===== src/rtl/ps2_keypad_pkg.sv =====
// Shared types and constants for the PS/2 keypad front end: receiver states,
// Set-2 scan codes and GBA KEYINPUT bit positions.
package ps2_pkg;

  typedef enum logic [1:0] {IDLE, DATA, PARITY, STOP} rx_state_e;

  localparam logic [7:0] SC_EXT    = 8'hE0;
  localparam logic [7:0] SC_BRK    = 8'hF0;
  localparam logic [7:0] SC_A      = 8'h22;  // X
  localparam logic [7:0] SC_B      = 8'h1A;  // Z
  localparam logic [7:0] SC_SELECT = 8'h66;  // Backspace
  localparam logic [7:0] SC_START  = 8'h5A;  // Enter
  localparam logic [7:0] SC_RIGHT  = 8'h74;  // extended
  localparam logic [7:0] SC_LEFT   = 8'h6B;  // extended
  localparam logic [7:0] SC_UP     = 8'h75;  // extended
  localparam logic [7:0] SC_DOWN   = 8'h72;  // extended
  localparam logic [7:0] SC_R      = 8'h1B;  // S
  localparam logic [7:0] SC_L      = 8'h1C;  // A

  localparam logic [3:0] KEY_A      = 4'd0;
  localparam logic [3:0] KEY_B      = 4'd1;
  localparam logic [3:0] KEY_SELECT = 4'd2;
  localparam logic [3:0] KEY_START  = 4'd3;
  localparam logic [3:0] KEY_RIGHT  = 4'd4;
  localparam logic [3:0] KEY_LEFT   = 4'd5;
  localparam logic [3:0] KEY_UP     = 4'd6;
  localparam logic [3:0] KEY_DOWN   = 4'd7;
  localparam logic [3:0] KEY_R      = 4'd8;
  localparam logic [3:0] KEY_L      = 4'd9;

  typedef struct packed {
    logic       hit;
    logic [3:0] idx;
  } key_hit_t;

  function automatic key_hit_t key_lookup(input logic [7:0] code, input logic ext);
    key_hit_t r;
    r.hit = 1'b1;
    r.idx = '0;
    if (ext) begin
      case (code)
        SC_RIGHT: r.idx = KEY_RIGHT;
        SC_LEFT:  r.idx = KEY_LEFT;
        SC_UP:    r.idx = KEY_UP;
        SC_DOWN:  r.idx = KEY_DOWN;
        default:  r.hit = 1'b0;
      endcase
    end else begin
      case (code)
        SC_A:      r.idx = KEY_A;
        SC_B:      r.idx = KEY_B;
        SC_SELECT: r.idx = KEY_SELECT;
        SC_START:  r.idx = KEY_START;
        SC_R:      r.idx = KEY_R;
        SC_L:      r.idx = KEY_L;
        default:   r.hit = 1'b0;
      endcase
    end
    return r;
  endfunction

endpackage


===== src/rtl/ps2_keypad_if.sv =====
// Pin-side and key-state-side signals of the PS/2 keypad.
interface ps2_keypad_if;
  logic       ps2_clk;
  logic       ps2_data;
  logic [9:0] keys;
  logic       key_event;
  logic       frame_err;

  modport master (output ps2_clk, ps2_data, input keys, key_event, frame_err);
  modport slave  (input ps2_clk, ps2_data, output keys, key_event, frame_err);
endinterface


===== src/rtl/ps2_keypad_rx.sv =====
// PS/2 frame receiver: pin synchronizer, clock stability filter, 11-bit frame
// FSM with odd-parity/start/stop checks and an inactivity timeout.
module ps2_rx
  import ps2_pkg::*;
#(
  parameter int unsigned FILTER_LEN  = 4,
  parameter int unsigned TIMEOUT_CYC = 50000
) (
  input  logic       clk,
  input  logic       rstn,
  input  logic       ps2_clk_i,
  input  logic       ps2_data_i,
  output logic       byte_valid_o,
  output logic [7:0] byte_o,
  output logic       err_o
);

  localparam int unsigned CW = $clog2(FILTER_LEN + 1);
  localparam int unsigned TW = $clog2(TIMEOUT_CYC + 1);

  logic [1:0]    clk_sync_q, dat_sync_q;
  logic          filt_q, filt_d;
  logic [CW-1:0] fcnt_q, fcnt_d;
  logic          strobe, dat;

  rx_state_e     state_q, state_d;
  logic [2:0]    bit_q, bit_d;
  logic [7:0]    shift_q, shift_d;
  logic          par_q, par_d;
  logic [TW-1:0] tmo_q, tmo_d;
  logic          valid_q, valid_d;
  logic          err_q, err_d;

  assign dat = dat_sync_q[1];

  always_comb begin
    filt_d = filt_q;
    fcnt_d = '0;
    if (clk_sync_q[1] != filt_q) begin
      if (fcnt_q == CW'(FILTER_LEN - 1)) filt_d = clk_sync_q[1];
      else                               fcnt_d = fcnt_q + 1'b1;
    end
  end

  assign strobe = filt_q & ~filt_d;

  always_comb begin
    state_d = state_q;
    bit_d   = bit_q;
    shift_d = shift_q;
    par_d   = par_q;
    tmo_d   = tmo_q;
    valid_d = 1'b0;
    err_d   = 1'b0;
    // A strobe wins over a timeout expiring in the same cycle.
    if (strobe) begin
      tmo_d = '0;
      case (state_q)
        IDLE: begin
          if (!dat) begin
            state_d = DATA;
            bit_d   = '0;
          end else begin
            err_d = 1'b1;
          end
        end
        DATA: begin
          shift_d = {dat, shift_q[7:1]};
          bit_d   = bit_q + 1'b1;
          if (bit_q == 3'd7) state_d = PARITY;
        end
        PARITY: begin
          par_d   = dat;
          state_d = STOP;
        end
        STOP: begin
          state_d = IDLE;
          if (dat && (^{shift_q, par_q})) valid_d = 1'b1;
          else                            err_d   = 1'b1;
        end
        default: state_d = IDLE;
      endcase
    end else if (state_q != IDLE) begin
      if (tmo_q == TW'(TIMEOUT_CYC - 1)) begin
        state_d = IDLE;
        err_d   = 1'b1;
        tmo_d   = '0;
      end else begin
        tmo_d = tmo_q + 1'b1;
      end
    end
  end

  always_ff @(posedge clk or negedge rstn) begin
    if (!rstn) begin
      clk_sync_q <= '1;
      dat_sync_q <= '1;
      filt_q     <= 1'b1;
      fcnt_q     <= '0;
      state_q    <= IDLE;
      bit_q      <= '0;
      shift_q    <= '0;
      par_q      <= 1'b0;
      tmo_q      <= '0;
      valid_q    <= 1'b0;
      err_q      <= 1'b0;
    end else begin
      clk_sync_q <= {clk_sync_q[0], ps2_clk_i};
      dat_sync_q <= {dat_sync_q[0], ps2_data_i};
      filt_q     <= filt_d;
      fcnt_q     <= fcnt_d;
      state_q    <= state_d;
      bit_q      <= bit_d;
      shift_q    <= shift_d;
      par_q      <= par_d;
      tmo_q      <= tmo_d;
      valid_q    <= valid_d;
      err_q      <= err_d;
    end
  end

  assign byte_valid_o = valid_q;
  assign byte_o       = shift_q;
  assign err_o        = err_q;

endmodule


===== src/rtl/ps2_keypad.sv =====
// PS/2 keyboard to GBA KEYINPUT vector: frame receiver plus E0/F0 prefix
// decoder holding press/release state for the ten mapped keys.
module ps2_keypad
  import ps2_pkg::*;
#(
  parameter int unsigned FILTER_LEN  = 4,
  parameter int unsigned TIMEOUT_CYC = 50000
) (
  input logic         clk,
  input logic         rstn,
  ps2_keypad_if.slave bus
);

  logic       rx_valid, rx_err;
  logic [7:0] rx_byte;
  key_hit_t   hit;

  logic [9:0] keys_q, keys_d;
  logic       ext_q, ext_d, brk_q, brk_d;
  logic       event_q, ferr_q;

  ps2_rx #(
    .FILTER_LEN  (FILTER_LEN),
    .TIMEOUT_CYC (TIMEOUT_CYC)
  ) u_rx (
    .clk          (clk),
    .rstn         (rstn),
    .ps2_clk_i    (bus.ps2_clk),
    .ps2_data_i   (bus.ps2_data),
    .byte_valid_o (rx_valid),
    .byte_o       (rx_byte),
    .err_o        (rx_err)
  );

  always_comb begin
    keys_d = keys_q;
    ext_d  = ext_q;
    brk_d  = brk_q;
    hit    = key_lookup(rx_byte, ext_q);
    if (rx_err) begin
      ext_d = 1'b0;
      brk_d = 1'b0;
    end else if (rx_valid) begin
      if (rx_byte == SC_EXT) begin
        ext_d = 1'b1;
      end else if (rx_byte == SC_BRK) begin
        brk_d = 1'b1;
      end else begin
        if (hit.hit) keys_d[hit.idx] = ~brk_q;
        ext_d = 1'b0;
        brk_d = 1'b0;
      end
    end
  end

  always_ff @(posedge clk or negedge rstn) begin
    if (!rstn) begin
      keys_q  <= '0;
      ext_q   <= 1'b0;
      brk_q   <= 1'b0;
      event_q <= 1'b0;
      ferr_q  <= 1'b0;
    end else begin
      keys_q  <= keys_d;
      ext_q   <= ext_d;
      brk_q   <= brk_d;
      event_q <= (keys_d != keys_q);
      ferr_q  <= rx_err;
    end
  end

  assign bus.keys      = keys_q;
  assign bus.key_event = event_q;
  assign bus.frame_err = ferr_q;

endmodule


===== src/flat_wrapper.sv =====
// flat-port wrapper written by rule: the top's interface ports become plain ports
module ps2_keypad_flat import ps2_pkg::*;
#(
  parameter int unsigned FILTER_LEN  = 4,
  parameter int unsigned TIMEOUT_CYC = 50000
)
  (clk, rstn, bus_ps2_clk, bus_ps2_data, bus_keys, bus_key_event, bus_frame_err);
  ps2_keypad_if bus_i ();
  input logic clk;
  input logic rstn;
  input wire logic [$bits(bus_i.ps2_clk)-1:0] bus_ps2_clk;
  input wire logic [$bits(bus_i.ps2_data)-1:0] bus_ps2_data;
  output wire logic [$bits(bus_i.keys)-1:0] bus_keys;
  output wire logic [$bits(bus_i.key_event)-1:0] bus_key_event;
  output wire logic [$bits(bus_i.frame_err)-1:0] bus_frame_err;
  assign bus_i.ps2_clk = bus_ps2_clk;
  assign bus_i.ps2_data = bus_ps2_data;
  assign bus_keys = bus_i.keys;
  assign bus_key_event = bus_i.key_event;
  assign bus_frame_err = bus_i.frame_err;
  ps2_keypad #(.FILTER_LEN(FILTER_LEN), .TIMEOUT_CYC(TIMEOUT_CYC)) u_core (.clk(clk), .rstn(rstn), .bus(bus_i));
endmodule

===== config.mk =====
export PLATFORM = ihp-sg13g2
export DESIGN_NAME = ps2_keypad_flat
export DESIGN_NICKNAME = d
export VERILOG_FILES = /design/src/rtl/ps2_keypad_pkg.sv /design/src/rtl/ps2_keypad_if.sv /design/src/rtl/ps2_keypad_rx.sv /design/src/rtl/ps2_keypad.sv /design/src/flat_wrapper.sv
export SDC_FILE = /design/constraint.sdc
export NUM_CORES = 1
export LEC_CHECK = 0
export ABC_AREA = 1
export CORE_UTILIZATION = 55
export CTS_CLUSTER_DIAMETER = 50
export CTS_CLUSTER_SIZE = 7
export DETAILED_ROUTE_END_ITERATION = 6
export DONT_BUFFER_PORTS = 1
export GPL_TIMING_DRIVEN = 0
export HOLD_SLACK_MARGIN = 0.05
export PLACE_DENSITY = 0.87
export SLEW_MARGIN = 20
export SYNTH_ARGS = -nofsm -noshare
export SYNTH_HDL_FRONTEND = slang
export SYNTH_HIERARCHICAL = 1
export SYNTH_SLANG_ARGS = --single-unit

===== constraint.sdc =====
create_clock -name clk -period 1.2 [get_ports clk]
set_input_delay 0.24 -clock clk [delete_from_list [all_inputs] [get_ports clk]]
set_output_delay 0.24 -clock clk [all_outputs]
set_load 0.1 [all_outputs]

===== ihp-sg13g2_excerpts/config.mk =====
# Some lines of ihp-sg13g2/config.mk
# A value set with ?= is a default, which the design's own settings replace.
export DONT_USE_CELLS += \
sg13g2_lgcp_1 \
sg13g2_sighold \
sg13g2_slgcp_1 \
sg13g2_dfrbp_2
export CORE_MARGIN ?= 17.5
export PLACE_DENSITY ?= 0.65
export MIN_ROUTING_LAYER    ?= Metal2
export MAX_ROUTING_LAYER    ?= Metal5

===== ihp-sg13g2_excerpts/tech.lef =====
# Some lines of ihp-sg13g2/lef/sg13g2_tech.lef
LAYER Metal2
  TYPE ROUTING ;
  DIRECTION VERTICAL ;
  PITCH 0.48 ;
  WIDTH 0.20 ;
END Metal2
LAYER Metal3
  TYPE ROUTING ;
  DIRECTION HORIZONTAL ;
  PITCH 0.42 ;
  WIDTH 0.20 ;
END Metal3
LAYER Metal4
  TYPE ROUTING ;
  DIRECTION VERTICAL ;
  PITCH 0.48 ;
  WIDTH 0.20 ;
END Metal4
LAYER Metal5
  TYPE ROUTING ;
  DIRECTION HORIZONTAL ;
  PITCH 0.42 ;
  WIDTH 0.20 ;
END Metal5
# Some lines of ihp-sg13g2/lef/sg13g2_stdcell.lef
SITE CoreSite
  CLASS CORE ;
  SIZE 0.48 BY 3.78 ;
END CoreSite

===== ihp-sg13g2_excerpts/setRC.tcl =====
# Some lines of ihp-sg13g2/setRC.tcl
# Resistance in kohm and capacitance in pF, per um of wire. Final timing uses extracted values instead.
set_layer_rc -layer Metal2 -resistance 2.53519E-03 -capacitance 1.69121E-04
set_layer_rc -layer Metal3 -resistance 1.54329E-03 -capacitance 1.82832E-04
set_layer_rc -layer Metal4 -resistance 6.31424E-04 -capacitance 1.66454E-04
set_layer_rc -layer Metal5 -resistance 6.84051E-04 -capacitance 8.57431E-05
set_wire_rc -signal -resistance 2.07259E-03 -capacitance 1.73072E-04
set_wire_rc -clock -resistance 2.48603E-03 -capacitance 1.44812E-04

===== ihp-sg13g2_excerpts/cells.lib =====
/* An excerpt, not the whole library; the values are those that the flow read. It holds, for a
   selection of cell families, the type with the most total area after synthesis of run 1. It also
   covers part of the worst setup path after synthesis of run 1. Some of that path's arcs have their
   delay table, in full. The other tables are samples, cut to their first index points. Other cells,
   attributes and tables are omitted. */
/* ihp-sg13g2/lib/sg13g2_stdcell_typ_1p20V_25C.lib */
library (sg13g2_stdcell_typ_1p20V_25C) {
  delay_model : table_lookup;
  capacitive_load_unit (1,pf);
  leakage_power_unit : "1pW";
  time_unit : "1ns";
  voltage_unit : "1V";
  input_threshold_pct_fall : 50;
  input_threshold_pct_rise : 50;
  nom_temperature : 25;
  nom_voltage : 1.2;
  output_threshold_pct_fall : 50;
  output_threshold_pct_rise : 50;
  slew_lower_threshold_pct_fall : 20;
  slew_lower_threshold_pct_rise : 20;
  slew_upper_threshold_pct_fall : 80;
  slew_upper_threshold_pct_rise : 80;
  operating_conditions (sg13g2_stdcell_typ_1p20V_25C) {
    process : 1;
    temperature : 25;
    voltage : 1.2;
  }
  power_lut_template (POWER_7x7ds1) {
    variable_1 : input_transition_time;
    variable_2 : total_output_net_capacitance;
  }
  lu_table_template (TIMING_DELAY_7x7ds1) {
    variable_1 : input_net_transition;
    variable_2 : total_output_net_capacitance;
  }
  power_lut_template (passive_POWER_7x1ds1) {
    variable_1 : input_transition_time;
  }
  cell (sg13g2_dfrbpq_1) {
    area : 48.9888;
    cell_leakage_power : 510.516;
    pin (Q) {
      direction : "output";
      function : "IQ";
      max_capacitance : 0.3;
    }
    pin (CLK) {
      direction : "input";
      capacitance : 0.00276968;
      rise_capacitance : 0.00296935;
      fall_capacitance : 0.00253673;
      internal_power () {
        rise_power (passive_POWER_7x1ds1) {
          index_1 ("0.0186, 0.0966, 0.174");
          values ( \
            "0.0110468, 0.0106605, 0.0106869" \
          );
        }
      }
    }
    pin (D) {
      direction : "input";
      capacitance : 0.00141962;
      rise_capacitance : 0.00140953;
      fall_capacitance : 0.00142972;
    }
    pin (RESET_B) {
      direction : "input";
      capacitance : 0.00508666;
      rise_capacitance : 0.00509659;
      fall_capacitance : 0.00507838;
    }
    ff (IQ,IQN) {
      clear : "RESET_B'";
      clocked_on : "CLK";
      next_state : "D";
    }
  }
  cell (sg13g2_nand2_1) {
    area : 7.2576;
    cell_leakage_power : 81.2456;
    pin (Y) {
      direction : "output";
      function : "!(A*B)";
      max_capacitance : 0.3;
      timing () {
        related_pin : "A";
        timing_sense : negative_unate;
        timing_type : combinational;
        cell_fall (TIMING_DELAY_7x7ds1) {
          index_1 ("0.0186, 0.0966, 0.174, 0.3294, 0.6408, 1.263, 2.5074");
          index_2 ("0.001, 0.0234, 0.039, 0.0648, 0.108, 0.18, 0.3");
          values ( \
            "0.0301493, 0.124142, 0.187883, 0.29313, 0.469409, 0.762919, 1.25192", \
            "0.0529312, 0.165599, 0.230177, 0.335584, 0.511926, 0.805905, 1.2946", \
            "0.0657727, 0.201198, 0.27019, 0.377409, 0.55381, 0.84744, 1.33675", \
            "0.083334, 0.257155, 0.338092, 0.455491, 0.636576, 0.930417, 1.41947", \
            "0.108238, 0.339725, 0.442995, 0.58445, 0.789091, 1.09727, 1.58804", \
            "0.142924, 0.458353, 0.594399, 0.778627, 1.03151, 1.38982, 1.91688", \
            "0.191579, 0.617376, 0.80621, 1.05328, 1.38733, 1.84044, 2.47157" \
          );
        }
      }
      internal_power () {
        related_pin : "B";
        rise_power (POWER_7x7ds1) {
          index_1 ("0.0186, 0.0966");
          index_2 ("0.001, 0.0234, 0.039");
          values ( \
            "0.00191815, 0.00206323, 0.00203896", \
            "0.00176814, 0.00192937, 0.00193448" \
          );
        }
      }
    }
    pin (A) {
      direction : "input";
      capacitance : 0.00288593;
      rise_capacitance : 0.00292764;
      fall_capacitance : 0.00284422;
    }
    pin (B) {
      direction : "input";
      capacitance : 0.00297812;
      rise_capacitance : 0.00309603;
      fall_capacitance : 0.0028602;
    }
  }
  cell (sg13g2_nor2_1) {
    area : 7.2576;
    cell_leakage_power : 82.9235;
    pin (Y) {
      direction : "output";
      function : "!(A+B)";
      max_capacitance : 0.3;
    }
    pin (A) {
      direction : "input";
      capacitance : 0.00304068;
      rise_capacitance : 0.00301218;
      fall_capacitance : 0.00306918;
    }
    pin (B) {
      direction : "input";
      capacitance : 0.00291906;
      rise_capacitance : 0.00299277;
      fall_capacitance : 0.00284534;
    }
  }
  cell (sg13g2_nor2_2) {
    area : 10.8864;
    pin (Y) {
      direction : "output";
      function : "!(A+B)";
      max_capacitance : 0.3;
      timing () {
        related_pin : "A";
        timing_sense : negative_unate;
        timing_type : combinational;
        cell_rise (TIMING_DELAY_7x7ds1) {
          index_1 ("0.0186, 0.0966, 0.174, 0.3294, 0.6408, 1.263, 2.5074");
          index_2 ("0.001, 0.0234, 0.039, 0.0648, 0.108, 0.18, 0.3");
          values ( \
            "0.0393946, 0.106203, 0.15156, 0.226241, 0.351065, 0.55913, 0.905332", \
            "0.0627281, 0.136898, 0.183051, 0.258155, 0.383367, 0.591488, 0.938075", \
            "0.0745904, 0.16073, 0.209575, 0.286174, 0.411712, 0.620061, 0.966714", \
            "0.0886413, 0.198483, 0.254663, 0.338018, 0.468399, 0.678387, 1.02547", \
            "0.103554, 0.253653, 0.325128, 0.424193, 0.570256, 0.792368, 1.14477", \
            "0.12346, 0.326083, 0.422011, 0.551189, 0.728166, 0.984079, 1.36435", \
            "0.151259, 0.4223, 0.551574, 0.725507, 0.961217, 1.27751, 1.72753" \
          );
        }
      }
    }
    pin (A) {
      direction : "input";
      capacitance : 0.00580332;
      rise_capacitance : 0.0057576;
      fall_capacitance : 0.00584904;
    }
    pin (B) {
      direction : "input";
      capacitance : 0.00560432;
      rise_capacitance : 0.00575112;
      fall_capacitance : 0.00545751;
    }
  }
}

==> After elaboration in Yosys (flattened, before gate mapping) <==
Cells that the tools add are included.
{ "totals": {"register_bits": 54, "input_bits": 4, "output_inout_bits": 12, "wordCells": 111} }
{ "classes": {"add_sub_neg": 3, "n_lt_le_gt_ge": 2, "n_eq_ne": 25, "muxes": 45, "bitwise_logic": 3, "reduce_logical": 17} }
{ "ops": {"columns": ["op", "count"], "rows": [
  ["two-way mux 10 bit", 5],
  ["== test 8 x 7 -> 1 bit, second input constant", 6],
  ["two-way mux 16 bit", 3],
  ["== test 8 x 5 -> 1 bit, second input constant", 3],
  ["two-way mux 1 bit", 21],
  ["one-hot mux 4 bit (5 select lines)", 1],
  ["adder 16 x 1 -> 16 bit, second input constant", 1],
  ["== test 16 bit, second input constant", 1],
  ["== test 8 bit, second input constant", 2],
  ["one-hot mux 3 bit (4 select lines)", 1],
  ["bitwise mux 10 bit", 1],
  ["two-way mux 2 bit", 5],
  ["!= test 10 bit", 1],
  ["nonzero test 2 bit", 5],
  ["two-way mux 3 bit", 3],
  ["parity 9 bit", 1],
  ["== test 8 x 6 -> 1 bit, second input constant", 1],
  ["one-hot mux 2 bit (4 select lines)", 1],
  ["AND reduction 2 bit", 4],
  ["adder 3 x 1 -> 3 bit, second input constant", 2],
  ["!= test 3 bit, second input constant", 2],
  ["one-hot mux 3 bit (2 select lines)", 1],
  ["OR reduction 6 bit", 1],
  ["< comparator 4 x 5 -> 1 bit, second input constant", 1],
  ["18 further kinds", 22]
]} }

==> Depth between registers and ports, before layout <==
Gate-level depths: netlist of run 1.
{ "depth": {"word_depth": 15, "depth_mapped": 16, "mapped_depth_nobuf": 16} }

==> By module <==
Netlist of run 1, hierarchy kept.
{ "modules_own_cells": {"columns": ["module", "instances", "cells_each", "area_each_um2", "seq_area_each_um2"], "rows": [
  ["ps2_rx", 1, 217, 3440.0, 1959.6],
  ["ps2_keypad", 1, 193, 2226.3, 685.8]
]} }

==> Least setup slack after synthesis of run 1 <==
No wires, ideal clock.
{ "synth_timing": {"path_kind": "register -> register", "startpoint": "register u_core.u_rx.shift_q[4] (netlist: u_core/u_rx/byte_o[4])", "endpoint": "register u_core.event_q (netlist: u_core/bus.key_event)", "setup_time_ns": 0.116, "arrival_time_ns": 1.078, "t_required_ns": 1.084, "setup_slack_ns": 0.007, "stages_incl_launch_ff": 12, "n_path_buf": 0, "synth_period_minus_slack_ns": 1.193, "path_cell_list": "dfrbpq_1 > nand2_1 > nor2_2 > nand2_1 > nand3_1 > nand2_2 > nor2b_2 > nand2_2 > nor3_2 > nor3_1 > nor2b_1 > nand2_1"} }
{ "synth_via": {"elab_chain_cells": 14, "elab_cells_between_ends": 31, "cone_classes": "order compare (2); eq/ne (13); mux (13); reduce/logical (3)"} }
{ "synth_rtl": {"columns": ["element", "line", "text"], "rows": [
  ["start: declaration", "ps2_keypad_rx.sv:28", "logic [7:0] shift_q, shift_d;"],
  ["start signal: assignment", "ps2_keypad_rx.sv:114", "shift_q <= shift_d;"],
  ["== test 8 x 5 -> 1 bit, or another cell as far along", "ps2_keypad_pkg.sv:49", "case (code)"],
  ["one-hot mux 4 bit (5 select lines) or one-hot mux 3 bit (4 select lines) (tied branches)", "ps2_keypad_pkg.sv:49, ps2_keypad_pkg.sv:41", null],
  ["two-way mux 5 bit", "ps2_keypad_pkg.sv:40", "if (ext) begin"],
  ["< comparator 4 x 5 -> 1 bit (implied by the code) or greater-or-equal comparator 4 x 1 -> 1 bit (tied branches)", "ps2_keypad.sv:49", "if (hit.hit) keys_d[hit.idx] = ~brk_q;"],
  ["logical AND 1 bit (implied by the code)", "ps2_keypad.sv:49", null],
  ["two-way mux 1 bit (implied by the code)", "ps2_keypad.sv:49", null],
  ["demux 1 bit (select 4 bit)", "ps2_keypad.sv:49", null],
  ["bitwise mux 10 bit", "ps2_keypad.sv:49", null],
  ["two-way mux 10 bit", "ps2_keypad.sv:49", null],
  ["two-way mux 10 bit", "ps2_keypad.sv:46", "end else if (rx_byte == SC_BRK) begin"],
  ["two-way mux 10 bit *", "ps2_keypad.sv:44", "if (rx_byte == SC_EXT) begin"],
  ["two-way mux 10 bit *", "ps2_keypad.sv:43", "end else if (rx_valid) begin"],
  ["two-way mux 10 bit *", "ps2_keypad.sv:40", "if (rx_err) begin"],
  ["!= test 10 bit *", "ps2_keypad.sv:67", "event_q <= (keys_d != keys_q);"],
  ["end signal: assignment", "ps2_keypad.sv:67", null],
  ["end: declaration", "ps2_keypad.sv:20", "logic event_q, ferr_q;"]
]} }
Mark *: on every way between the ends. The rest lies on a longest branch, timed or not.
A chain may end at the register's enable or synchronous reset.

==> Worst setup path after layout of run 1 <==
{ "layout_timing": {"startpoint": "register u_core.u_rx.shift_q[0] (netlist: u_core/u_rx/byte_o[0])", "endpoint": "register u_core.event_q (netlist: u_core/bus.key_event)"} }
Same word-level chain as after synthesis.

==> Cells and area after synthesis of run 1, for the excerpt's cell types <==
{ "synth_cells_by_type": {"columns": ["cell", "count", "area_um2"], "rows": [
  ["dfrbpq_1", 54, 2645.4],
  ["nand2_1", 89, 645.9],
  ["nor2_1", 48, 348.4],
  ["nor2_2", 12, 130.6],
  ["types not in the excerpt (23)", 207, 1896.0],
  ["all cells", 410, 5666.3]
]} }

==> Worst setup path after synthesis of run 1, arc by arc <==
No wires, ideal clock.
{ "synth_path_start": {"path_kind": "register -> register", "launch_clock_arrival_ns": 0.0000} }
{ "synth_path_arcs": {"columns": ["cell", "arc", "edges", "input_transition_ns", "fanout", "output_load_pF", "cell_delay_ns", "t_out_ns"], "rows": [
  ["dfrbpq_1", "CLK to Q", "rise to rise", 0.0000, 7, 0.0327, 0.2382, 0.2382],
  ["nand2_1", "B to Y", "rise to fall", 0.1403, 1, 0.0058, 0.0926, 0.3308],
  ["nor2_2", "A to Y", "fall to rise", 0.0599, 4, 0.0149, 0.0956, 0.4264],
  ["nand2_1", "A to Y", "rise to fall", 0.0836, 2, 0.0057, 0.0721, 0.4986],
  ["nand3_1", "C to Y", "fall to rise", 0.0556, 3, 0.0144, 0.0880, 0.5866],
  ["nand2_2", "A to Y", "rise to fall", 0.0828, 1, 0.0055, 0.0566, 0.6432],
  ["nor2b_2", "A to Y", "fall to rise", 0.0407, 7, 0.0274, 0.1176, 0.7607],
  ["nand2_2", "B to Y", "rise to fall", 0.1310, 3, 0.0114, 0.0908, 0.8515],
  ["nor3_2", "C to Y", "fall to rise", 0.0583, 1, 0.0030, 0.0672, 0.9186],
  ["nor3_1", "A to Y", "rise to fall", 0.0951, 1, 0.0022, 0.0621, 0.9807],
  ["nor2b_1", "B_N to Y", "fall to fall", 0.0380, 1, 0.0028, 0.0717, 1.0524],
  ["nand2_1", "A to Y", "fall to rise", 0.0238, 1, 0.0014, 0.0253, 1.0778]
]} }
{ "synth_capture": {"arrival_time_ns": 1.0778, "t_required_ns": 1.0843, "setup_slack_ns": 0.0065} }

==> results of run 1 <==
-- report_power, final --
| part | switching [mW] | total [mW] | internal (mW) |
|---|---|---|---|
| Clock | 0.392 | 0.674 | 0.282 |
| Sequential | 0.0378 | 2.56 | 2.52 |
| Combinational | 0.216 | 0.401 | 0.185 |
| Total | 0.646 | 3.63 | 2.99 |
-- Yosys cell counts --
library cell / instances
nand2_1: 89
dfrbpq_1: 54
nor2_1: 48
inv_1: 45
o21ai_1: 27
nand3_1: 23
a21oi_1: 21
nand2_2: 16
nand4_1: 12
nor2_2: 12
nor2b_1: 11
nor3_1: 11
nor3_2: 7
inv_2: 6
xnor2_1: 4
and3_1: 3
nand2b_1: 3
nor4_1: 3
xor2_1: 3
a22oi_1: 2
buf_1: 2
inv_4: 2
nor2b_2: 2
a21oi_2: 1
buf_2: 1
buf_4: 1
buf_8: 1
-- worst max path at each step --
| stage | start | slack [ps] | to |
|---|---|---|---|
| finish | u_core/u_rx/byte_o[0] | -200 | u_core/bus.key_event |
| global placement | u_core/u_rx/fcnt_q[0] | -190 | u_core/u_rx/byte_o[7] |
| floorplan | u_core/u_rx/byte_o[4] | 7 | u_core/bus.key_event |
| detailed placement | u_core/u_rx/fcnt_q[0] | -370 | u_core/u_rx/state_q[1] |
| global route | u_core/u_rx/byte_o[2] | -270 | u_core/bus.key_event |
| CTS | u_core/u_rx/byte_o[7] | -140 | u_core/bus.key_event |
-- critical path, cell delays in order (launching register included) --
cell and delay, ps:
dfrbpq_2 200, buf_8 80, inv_2 30, nand2_2 40, nor2_2 50, nand2_2 50, nand3_1 170, a21oi_2 180
buf_1 120, nand2_2 80, nor3_1 110, nor2_1 70, nand2_1 40, nor2b_1 40, nand2_1 30
-- final cells by class --
class,count,area share [%]
multi-input combinational,298,40.8
inverter,53,5.06
timing repair buffer,79,12.3
clock inverter,2,0.159
buffer,4,0.926
sequential,54,38.9
clock buffer,9,1.91
-- metal layers --
metal   routed length, um  share of wire, %  global-route usage (%)  vias to the layer above
Metal5                  4             0.035                       0                        -
Metal4                950               8.4                   0.684                        2
Metal3               4000                36                    10.1                      164
Metal2               6320                56                    22.2                     1428
Metal1                  -                 -                       -                     1543
-- metrics by stage --
stage	utilization [%]	cell area, um^2	cells	TNS (ps)	setup slack (ps)
4_1_cts	64.9	6430	475	-448	-135
6_report	69.2	6850	499	-1180	-200
3_3_place_gp	57.2	5670	410	-3440	-186
5_1_grt	69.2	6850	499	-3070	-274
2_1_floorplan	-	5670	410	0	6.54
3_5_place_dp	57.7	5720	417	-6620	-368
-- registers in the layout (all words and copies together) (netlist names), 2 cells and up --
name	flops
u_core/bus.keys	10
u_core/u_rx/bit_q	3
u_core/u_rx/byte_o	8
u_core/u_rx/clk_sync_q	2
u_core/u_rx/dat_sync_q	2
u_core/u_rx/fcnt_q	3
u_core/u_rx/state_q	2
u_core/u_rx/tmo_q	16
-- kinds of logic (layout without fill, tap and decap cells) --
logic type,after synthesis,after routing
buffers and inverters,58,147
XOR/XNOR,7,7
flip-flops,54,54
AO/OA/AOI/OAI,51,51
AND/OR/NAND/NOR,240,240
-- what timing repair did --
| item | CTS | global route |
|---|---|---|
| resized for setup | 46 | 50 |
| hold endpoints to repair | 2 | 0 |
| setup buffers | 46 | 32 |
| pin swaps | 26 | 32 |
| hold buffers | 2 | 0 |
| endpoints found under the setup margin | 40 | 35 |
==> qor.yml, run 1 <==
floorplan:
  dieWidth_um: 137
  num_rows: 26
  die_area_um2: 18600
  core_area_um2: 9910
  initial_utilization_pct: 57.2
  ioPinCount: 16
  fp.dieH_um: 137
  well_tap_count: 0
pwr:
  power_density_nw_per_um2: 530
  ir_drop_mv: 6.56
  p_leak_nw: 242
  power_mw: 3.63
finish:
  layout_common_cells: "nand2_1 (71), buf_1 (54), dfrbpq_1 (43), inv_1 (41), nor2_1 (39)"
  seq_area_um2: 2670
  syn_to_final_growth_pct: 21.0
  multi_input_area_um2: 2800
  antenna_cells: 0
  nets: 503
  fillers: 438
  drive_gt1_share_pct: 27.1
  layout_commonest_cell: "nand2_1"
route:
  viasPerCell: 6.29
  drt_iter0_drc: 300
  remaining_drc_errors: 0
  ant_nets: 0
  drt-pass1-iter-count: 5
  wirelength_mm: 11.3
  vias: 3137
  wl_per_cell_um: 22.6
setup_path:
  crit_required_ps: 1320
  reg2regPathDepth: 14
  r2r_end: "u_core/bus.key_event"
  endpoint_kind: "register"
  rrSetupSlack_ps: -200
  startpoint_type: "register"
  r2r-start: "u_core/u_rx/byte_o[0]"
  path_max_fanout: 6
  arrival_ps: 1520
  crit_type: "reg -> reg"
clock_network:
  cts.sinks: 54
  cts_tree: "done"
  root_buffer: "buf_4"
  h-tree-depth: 3
  cts_buffer_depth: 2
  path_clk_slew_ps: 50
  clkLatencyLatePin_ps: 240
  cts-buffers-inserted: 9
sta:
  setup-violations-final: 14
  worst_pin_slew_ps: 494
  slew_headroom_pct: 80.3
  drv_fanout: 0
  skew_ps: 4.96
  slew_violations: 0
  holdWs_ps: 99.1
  rsz0062_at_grt: "true"
  hold_viol_final: 0
  min_period_over_period_pct: 117
  period_needed_ps: 1400
  timing.fmax_ghz: 0.714
  finalWorstSetupSlack_ps: -200
global_route:
  overflow: 0
  antenna_found_initial: 0
  grtUsageTotal_pct: 7.87
  grt_max_degree: 55
  grt_pass1_wl_mm: 16.6
  grt_pass1_vias: 2744
hold_path:
  hp-class: "in -> async"
logic_synthesis:
  synth.area.top_cells: "dfrbpq_1 (47%), nand2_1 (11%), nor2_1 (6.1%), inv_1 (4.3%), o21ai_1 (4.3%)"
  netlist_area_um2: 5670
  netlist.area_leader.share_pct: 46.7
  ys.warnings.count: 5
  synth_comb_area_leader: "simple AND/OR/NAND/NOR gates"
  synth_xor_area_share_pct: 1.79
  yosysSeqAreaShare_pct: 46.7
  muxShareOfSynthArea_pct: 0
  postSynthAreaPerCell_um2: 13.8
  synth_compound_area_share_pct: 8.32
  yosys.area.top_type: "dfrbpq_1"
  synth-simple-area-share_pct: 36.6
  syn_inst: 410
  synth_cell_types: 27
  ys_ff_latch: 54
  syn_nets: 414
placement:
  portBuffers: 0
  post-dp-hpwl_mm: 6.55
  globalplace.congestion: 0.450
outcome:
  failed_checks: "setup timing"
  outcome: "finished, violations left"
flow_run:
  cap_viol_max_count: 0
(Power assumes the default switching activity.)
==> inputs of run 2 (changes only) <==
Settings changed: ABC_CLOCK_PERIOD_IN_PS set to 1200, CORE_UTILIZATION 55 to 25, PLACE_DENSITY 0.87 to 0.51.
==> run 2 against run 1 <==
  * The run still ends with setup timing unresolved
  * Register-to-register slack better by 60 ps
  * Final cell count rose by 2.2%
  * Sequential share of layout area shrank 0.86 points
  * Critical path type unchanged
  * Die area increased by 85%
  * Design area increased by 2.2%
  * Sequential power barely moved
  * Via count decreased by 8.5%
  * Critical endpoint unchanged
==> qor.yml, run 2 (synthesized netlist as in run 1, its figures left out) <==
sta:
  period_needed_ps: 1340  # -59.0 ps
  skew_ps: 4.01  # -0.954 ps
  drv_fanout: 0  # unchanged
  slew_headroom_pct: 80.5  # +0.24 points
  min_period_over_period_pct: 112  # -4.9 points
  timing.fmax_ghz: 0.746  # +4.4%
  rsz0062_at_grt: "true"
  slew_violations: 0  # unchanged
  worst_pin_slew_ps: 488  # -5.99 ps
  finalWorstSetupSlack_ps: -141  # +59.0 ps
  setup-violations-final: 18  # +4
  hold_viol_final: 0  # unchanged
global_route:
  overflow: 0  # unchanged
  grt_pass1_vias: 2856  # +4.1%
  antenna_found_initial: 0  # unchanged
  grt_pass1_wl_mm: 17.0  # +2.7%
  grtUsageTotal_pct: 4.26  # -3.6 points
  grt_max_degree: 55  # unchanged
setup_path:
  rrSetupSlack_ps: -140  # +60 ps
  crit_type: "reg -> reg"
  crit_required_ps: 1260  # -60 ps
  path_cells: "inv_4, nand2_2, buf_2, nor2_2, nand2_2, nand3_1, a21oi_2, nand2_2, nor3_2, nor3_2, nor2b_1, nand2_1"
  cp_common_cell: "nand2_2"
  cpMaxStageDelayCell: "dfrbpq_2"
  endpoint_kind: "register"
  path_max_fanout: 7  # +1
  endpoint: "u_core/bus.key_event"
  arrival_ps: 1400  # -120 ps
  crit_path_max_incr_delay_ps: 220  # +20 ps
  crit_start: "u_core/u_rx/byte_o[7]"
  startpoint_type: "register"
  reg2regPathDepth: 12  # -2
  r2r_end: "u_core/bus.key_event"
  r2r-start: "u_core/u_rx/byte_o[7]"
finish:
  layout_commonest_cell: "buf_1"
  nets: 514  # +2.2%
  design_area_um2: 7010  # +2.2%
  antenna_cells: 0  # unchanged
  syn_to_final_growth_pct: 23.7
  largest_reg_flops: 16  # unchanged
  top_register: "u_core/u_rx/tmo_q"
  drive_gt1_share_pct: 27.8  # +0.79 points
  layout_common_cells: "buf_1 (72), nand2_1 (67), inv_1 (43), dfrbpq_1 (43), nand2_2 (38)"
route:
  ant_nets: 0  # unchanged
  viasPerCell: 5.63  # -10%
  drt-pass1-iter-count: 4  # -1
  wl_per_cell_um: 20.4  # -9.6%
  vias: 2871  # -8.5%
  remaining_drc_errors: 0  # unchanged
  wirelength_mm: 10.4  # -7.6%
  drt_iter0_drc: 111  # -63%
placement:
  placed_area_um2: 5720  # unchanged
  portBuffers: 0  # unchanged
  globalplace.congestion: 0.447  # -0.73%
  post-dp-hpwl_mm: 6.72  # +2.6%
floorplan:
  well_tap_count: 0  # unchanged
  initial_utilization_pct: 25.6  # -32 points
  fp.dieH_um: 186  # +36%
  core_area_um2: 22100  # +120%
  num_rows: 39  # +50%
  dieWidth_um: 186  # +36%
  ioPinCount: 16  # unchanged
  die_area_um2: 34400  # +85%
pwr:
  power_mw: 3.97  # +9.3%
  p_leak_nw: 973  # +300%
  ir_drop_mv: 4.81  # -27%
  power_density_nw_per_um2: 566  # +6.9%
flow_run:
  cap_viol_max_count: 0  # unchanged
clock_network:
  cts.sinks: 54  # unchanged
  clkLatencyLatePin_ps: 180  # -60 ps
  cts_buffer_depth: 2  # unchanged
  root_buffer: "buf_8"
  path_clk_slew_ps: 30  # -20 ps
  h-tree-depth: 3  # unchanged
  cts-buffers-inserted: 9  # unchanged
  cts_tree: "done"
outcome:
  outcome: "finished, violations left"
  failed_checks: "setup timing"
hold_path:
  hp-class: "in -> reg"
[run 2: critical path, delay by kind of cell, from the launching register on]
family / cells / cell delay (ps)
AO/OA/AOI/OAI: 1 / 210
buffers and inverters: 2 / 110
flip-flops: 1 / 220
AND/OR/NAND/NOR: 9 / 680
[run 2: how the worst min path moves through the flow]
stage / start / endpoint / slack (ps) / cells past startpoint
2_1_floorplan: u_core/u_rx/clk_sync_q[0] / u_core/u_rx/clk_sync_q[1] / 180 / 0
3_3_place_gp: u_core/u_rx/clk_sync_q[0] / u_core/u_rx/clk_sync_q[1] / 190 / 0
3_5_place_dp: u_core/u_rx/dat_sync_q[0] / u_core/u_rx/dat_sync_q[1] / 180 / 0
4_1_cts: bus_ps2_clk / u_core/u_rx/clk_sync_q[0] / 100 / 1
5_1_grt: bus_ps2_clk / u_core/u_rx/clk_sync_q[0] / 90 / 1
6_report: bus_ps2_clk / u_core/u_rx/clk_sync_q[0] / 110 / 1
[run 2: per-stage QoR]
stage          hold WS (ps)  cells  TNS (ps)  utilization (%)  setup WS, ps
2_1_floorplan           184    410         0                -          6.54
3_3_place_gp            185    410     -5250             25.6          -264
3_5_place_dp            184    417     -7320             25.8          -424
4_1_cts                96.6    483      -540             29.6          -111
5_1_grt                86.9    510     -3990             31.6          -263
6_report                111    510      -976             31.6          -141
[run 2: final cells by class]
class | instances | area (um^2)
buffer | 3 | 39.9
clock buffer | 9 | 212
clock inverter | 2 | 10.9
fill | 1524 | 15100
inverter | 53 | 339
multi-input combinational | 298 | 2860
sequential | 54 | 2670
timing repair buffer | 91 | 884
[run 2: where the power goes]
part,switching (mW),total (mW),internal [mW]
registers,0.0399,2.57,2.53
clock network,0.447,1.00,0.557
logic,0.209,0.396,0.187
total,0.695,3.97,3.27
[run 2: what timing repair did]
action / 4_1_cts / 5_1_grt
pin swaps: 33 / 38
hold buffers: 0 / 0
setup buffers: 56 / 34
endpoints found under the setup margin: 40 / 34
gates resized for setup: 52 / 54
[run 2: layer usage]
metal | track usage, % | wire [um]
Metal2 | 10.4 | 5820
Metal3 | 6.90 | 4390
Metal4 | 0.0651 | 217
Metal5 | 0 | 0
==> inputs of run 3 (changes only) <==
Settings changed: SYNTH_HIERARCHICAL 1 to not set.
==> run 3 against run 2 <==
  * The run still ends with setup timing unresolved
  * Via count fell by 3.9%
  * Clock power barely moved
  * Clock skew barely moved
  * Synthesized area fell by 3.2%
  * Count of clock-buffer cells in the layout did not move
  * Critical endpoint is now u_core.bus.key_event
  * Maximum frequency barely moved
  * Wire length fell by 1.7%
  * Utilization barely moved
  * Power rose by 8.1%
  * Worst hold slack got worse by 3.2 ps
  * Synthesized cell count fell by 4.9%
==> qor.yml, run 3 <==
setup_path:
  cp_common_cell: "nand2_2"
  crit_required_ps: 1260  # about the same
  path_max_fanout: 6  # -1
  startpoint_type: "register"
  arrival_ps: 1400  # about the same
  cpMaxStageDelayCell: "dfrbpq_2"
  path_cells: "inv_4, nand2_2, nor2_2, buf_2, a21oi_2, nand2_2, nand2_2, nor2_2, nand2_2, nor3_2, nor2_1, nand2_1, nor2b_1, nand2_1"
  path_buf_inv: 2  # unchanged
  crit_path_max_incr_delay_ps: 200  # -20 ps
  crit_type: "reg -> reg"
  cpLargestDelayFamily: "simple AND/OR/NAND/NOR gates"
  endpoint_kind: "register"
sta:
  skew_ps: 3.91  # -0.0992 ps
  hold_viol_final: 0  # unchanged
  slew_headroom_pct: 79.9  # -0.62 points
  holdWs_ps: 108  # -3.18 ps
  slew_violations: 0  # unchanged
  period_needed_ps: 1340  # -1.11 ps
  drv_fanout: 0  # unchanged
  setup-violations-final: 11  # -7
  finalWorstSetupSlack_ps: -140  # +1.10 ps
  min_period_over_period_pct: 112  # about the same
  timing.fmax_ghz: 0.747  # about the same
  rsz0062_at_grt: "true"
  worst_pin_slew_ps: 504  # +15.6 ps
route:
  wl_metal3_mm: 4.42  # +0.73%
  wl_per_cell_um: 21.2  # +3.8%
  drt_iter0_drc: 97  # -13%
  vias: 2759  # -3.9%
  metal4_length_um: 125  # -42%
  viasPerCell: 5.71  # +1.5%
  wl_metal2_mm: 5.71  # -1.9%
  drt-pass1-iter-count: 4  # unchanged
  ant_nets: 0  # unchanged
  remaining_drc_errors: 0  # unchanged
  wirelength_mm: 10.3  # -1.7%
clock_network:
  cts-buffers-inserted: 9  # unchanged
  path_clk_slew_ps: 30  # about the same
  h-tree-depth: 3  # unchanged
  post_cts_hold_buffer_count: 0  # unchanged
  root_buffer: "buf_8"
  cts_buffer_depth: 2  # unchanged
  cts.sinks: 54  # unchanged
  clkLatencyLatePin_ps: 180  # about the same
  cts_tree: "done"
logic_synthesis:
  yosysMostFrequentCell: "nand2_1"
  synth.area.top_cells: "dfrbpq_1 (48%), nand2_1 (9.5%), nor2_1 (6.5%), o21ai_1 (4.8%), inv_1 (4.0%)"
  netlist_area_um2: 5480  # -3.2%
  ys_ff_latch: 54  # unchanged
  ys.warnings.count: 1  # -4
  syn_nets: 394  # -4.8%
  netlist.area_leader.share_pct: 48.2  # +1.5 points
  yosys.area.top_type: "dfrbpq_1"
  yosysSeqAreaShare_pct: 48.2  # +1.5 points
  synthFlopType: "dfrbpq_1"
  syn_inst: 390  # -4.9%
  postSynthAreaPerCell_um2: 14.1  # +1.8%
  synth_common_cells: "nand2_1 (72), dfrbpq_1 (54), nor2_1 (49), inv_1 (40), o21ai_1 (29)"
  synth_cell_types: 26  # -3.7%
placement:
  place_inst: 396  # -5.0%
  globalplace.congestion: 0.447  # unchanged
  post-dp-hpwl_mm: 6.70  # -0.31%
  placed_area_um2: 5530  # -3.3%
  portBuffers: 0  # unchanged
global_route:
  antenna_found_initial: 0  # unchanged
  grtUsageTotal_pct: 4.13  # -0.13 points
  overflow: 0  # unchanged
  grt_max_degree: 55  # unchanged
  grt_pass1_vias: 2746  # -3.9%
  grt_pass1_wl_mm: 16.2  # -4.7%
floorplan:
  initial_utilization_pct: 25.8  # +0.25 points
  die_area_um2: 33500  # -2.6%
  dieWidth_um: 183  # -1.3%
  ioPinCount: 16  # unchanged
  fp.dieH_um: 183  # -1.3%
  well_tap_count: 0  # unchanged
  num_rows: 38  # -2.6%
  core_area_um2: 21200  # -4.1%
finish:
  nets: 487  # -5.3%
  layout_common_cells: "buf_1 (66), nand2_1 (48), dfrbpq_1 (42), nand2_2 (36), inv_1 (35)"
  final_cells: 483  # -5.3%
  syn_to_final_growth_pct: 22.6
  layout_commonest_cell: "buf_1"
  top_register: "u_core.u_rx.tmo_q"
  design_area_um2: 6720  # -4.1%
  antenna_cells: 0  # unchanged
  drive_gt1_share_pct: 29.6  # +1.8 points
  largest_reg_flops: 16  # unchanged
pwr:
  p_leak_nw: 929  # -4.6%
  ir_drop_mv: 5.74  # +19%
  power_mw: 4.29  # +8.1%
  power_density_nw_per_um2: 638  # +13%
outcome:
  failed_checks: "setup timing"
  outcome: "finished, violations left"
flow_run:
  cap_viol_max_count: 0  # unchanged
hold_path:
  hp-class: "in -> reg"
-- run 3: cell types whose count changed after synthesis, sizes merged, moves of 3 or more --
cell,delta
inv,-3
xnor2,+5
nand2,-21
nor2b,-4
xor2,-3
nand3,-4
nor3,+8
-- run 3: path summary, 6_finish.rpt --
path                                             endpoint                       from  depth (start not counted)  slack (ps)
worst max-delay path                 u_core.bus.key_event      u_core.u_rx.byte_o[7]                         14        -140
worst min-delay path            u_core.u_rx.dat_sync_q[0]               bus_ps2_data                          1         110
worst max register to register       u_core.bus.key_event      u_core.u_rx.byte_o[7]                         14        -140
worst min register to register  u_core.u_rx.clk_sync_q[1]  u_core.u_rx.clk_sync_q[0]                          0         190
max in group asynchronous           u_core.u_rx.byte_o[7]                       rstn                          0        1000
min in group asynchronous       u_core.u_rx.clk_sync_q[0]                       rstn                          0         160
-- run 3: per-layer routing --
layer	share of wire (%)	up-vias	track usage (%)
Metal3	43	43	6.81
Metal4	1.2	0	0
Metal1	-	1505	-
Metal5	0	-	0
Metal2	56	1211	10.0
-- run 3: kinds of logic after synthesis --
| group | count (synthesis) | synth area share [%] |
|---|---|---|
| buf+inv | 54 | 6.09 |
| xor+xnor | 9 | 2.38 |
| compound gates | 52 | 8.80 |
| simple gates | 221 | 34.5 |
| flops | 54 | 48.2 |
-- run 3: power by group --
group | switching [mW] | total [mW] | internal (mW)
sequential | 0.0666 | 2.68 | 2.62
clock | 0.451 | 1.01 | 0.557
combinational | 0.361 | 0.599 | 0.239
total | 0.878 | 4.29 | 3.41
-- run 3: final cells by class --
type / count / area, um^2
clock buffer: 9 / 212
multi-input combinational: 282 / 2730
sequential: 54 / 2670
buffer: 4 / 52.6
timing repair buffer: 82 / 713
clock inverter: 2 / 10.9
inverter: 50 / 332
fill: 1451 / 14500
-- run 3: timing repair --
item	CTS	global route
pin swaps	26	34
setup buffers	49	37
gates resized for setup	52	53
setup endpoints to repair	36	38
-- run 3: per-stage QoR --
step / setup TNS, ps / util, % / setup WS [ps]
2_1_floorplan: -67.3 / - / -67.3
3_3_place_gp: -3260 / 25.8 / -282
3_5_place_dp: -6120 / 26.0 / -317
4_1_cts: -350 / 29.5 / -122
5_1_grt: -2180 / 31.7 / -247
6_report: -514 / 31.7 / -140
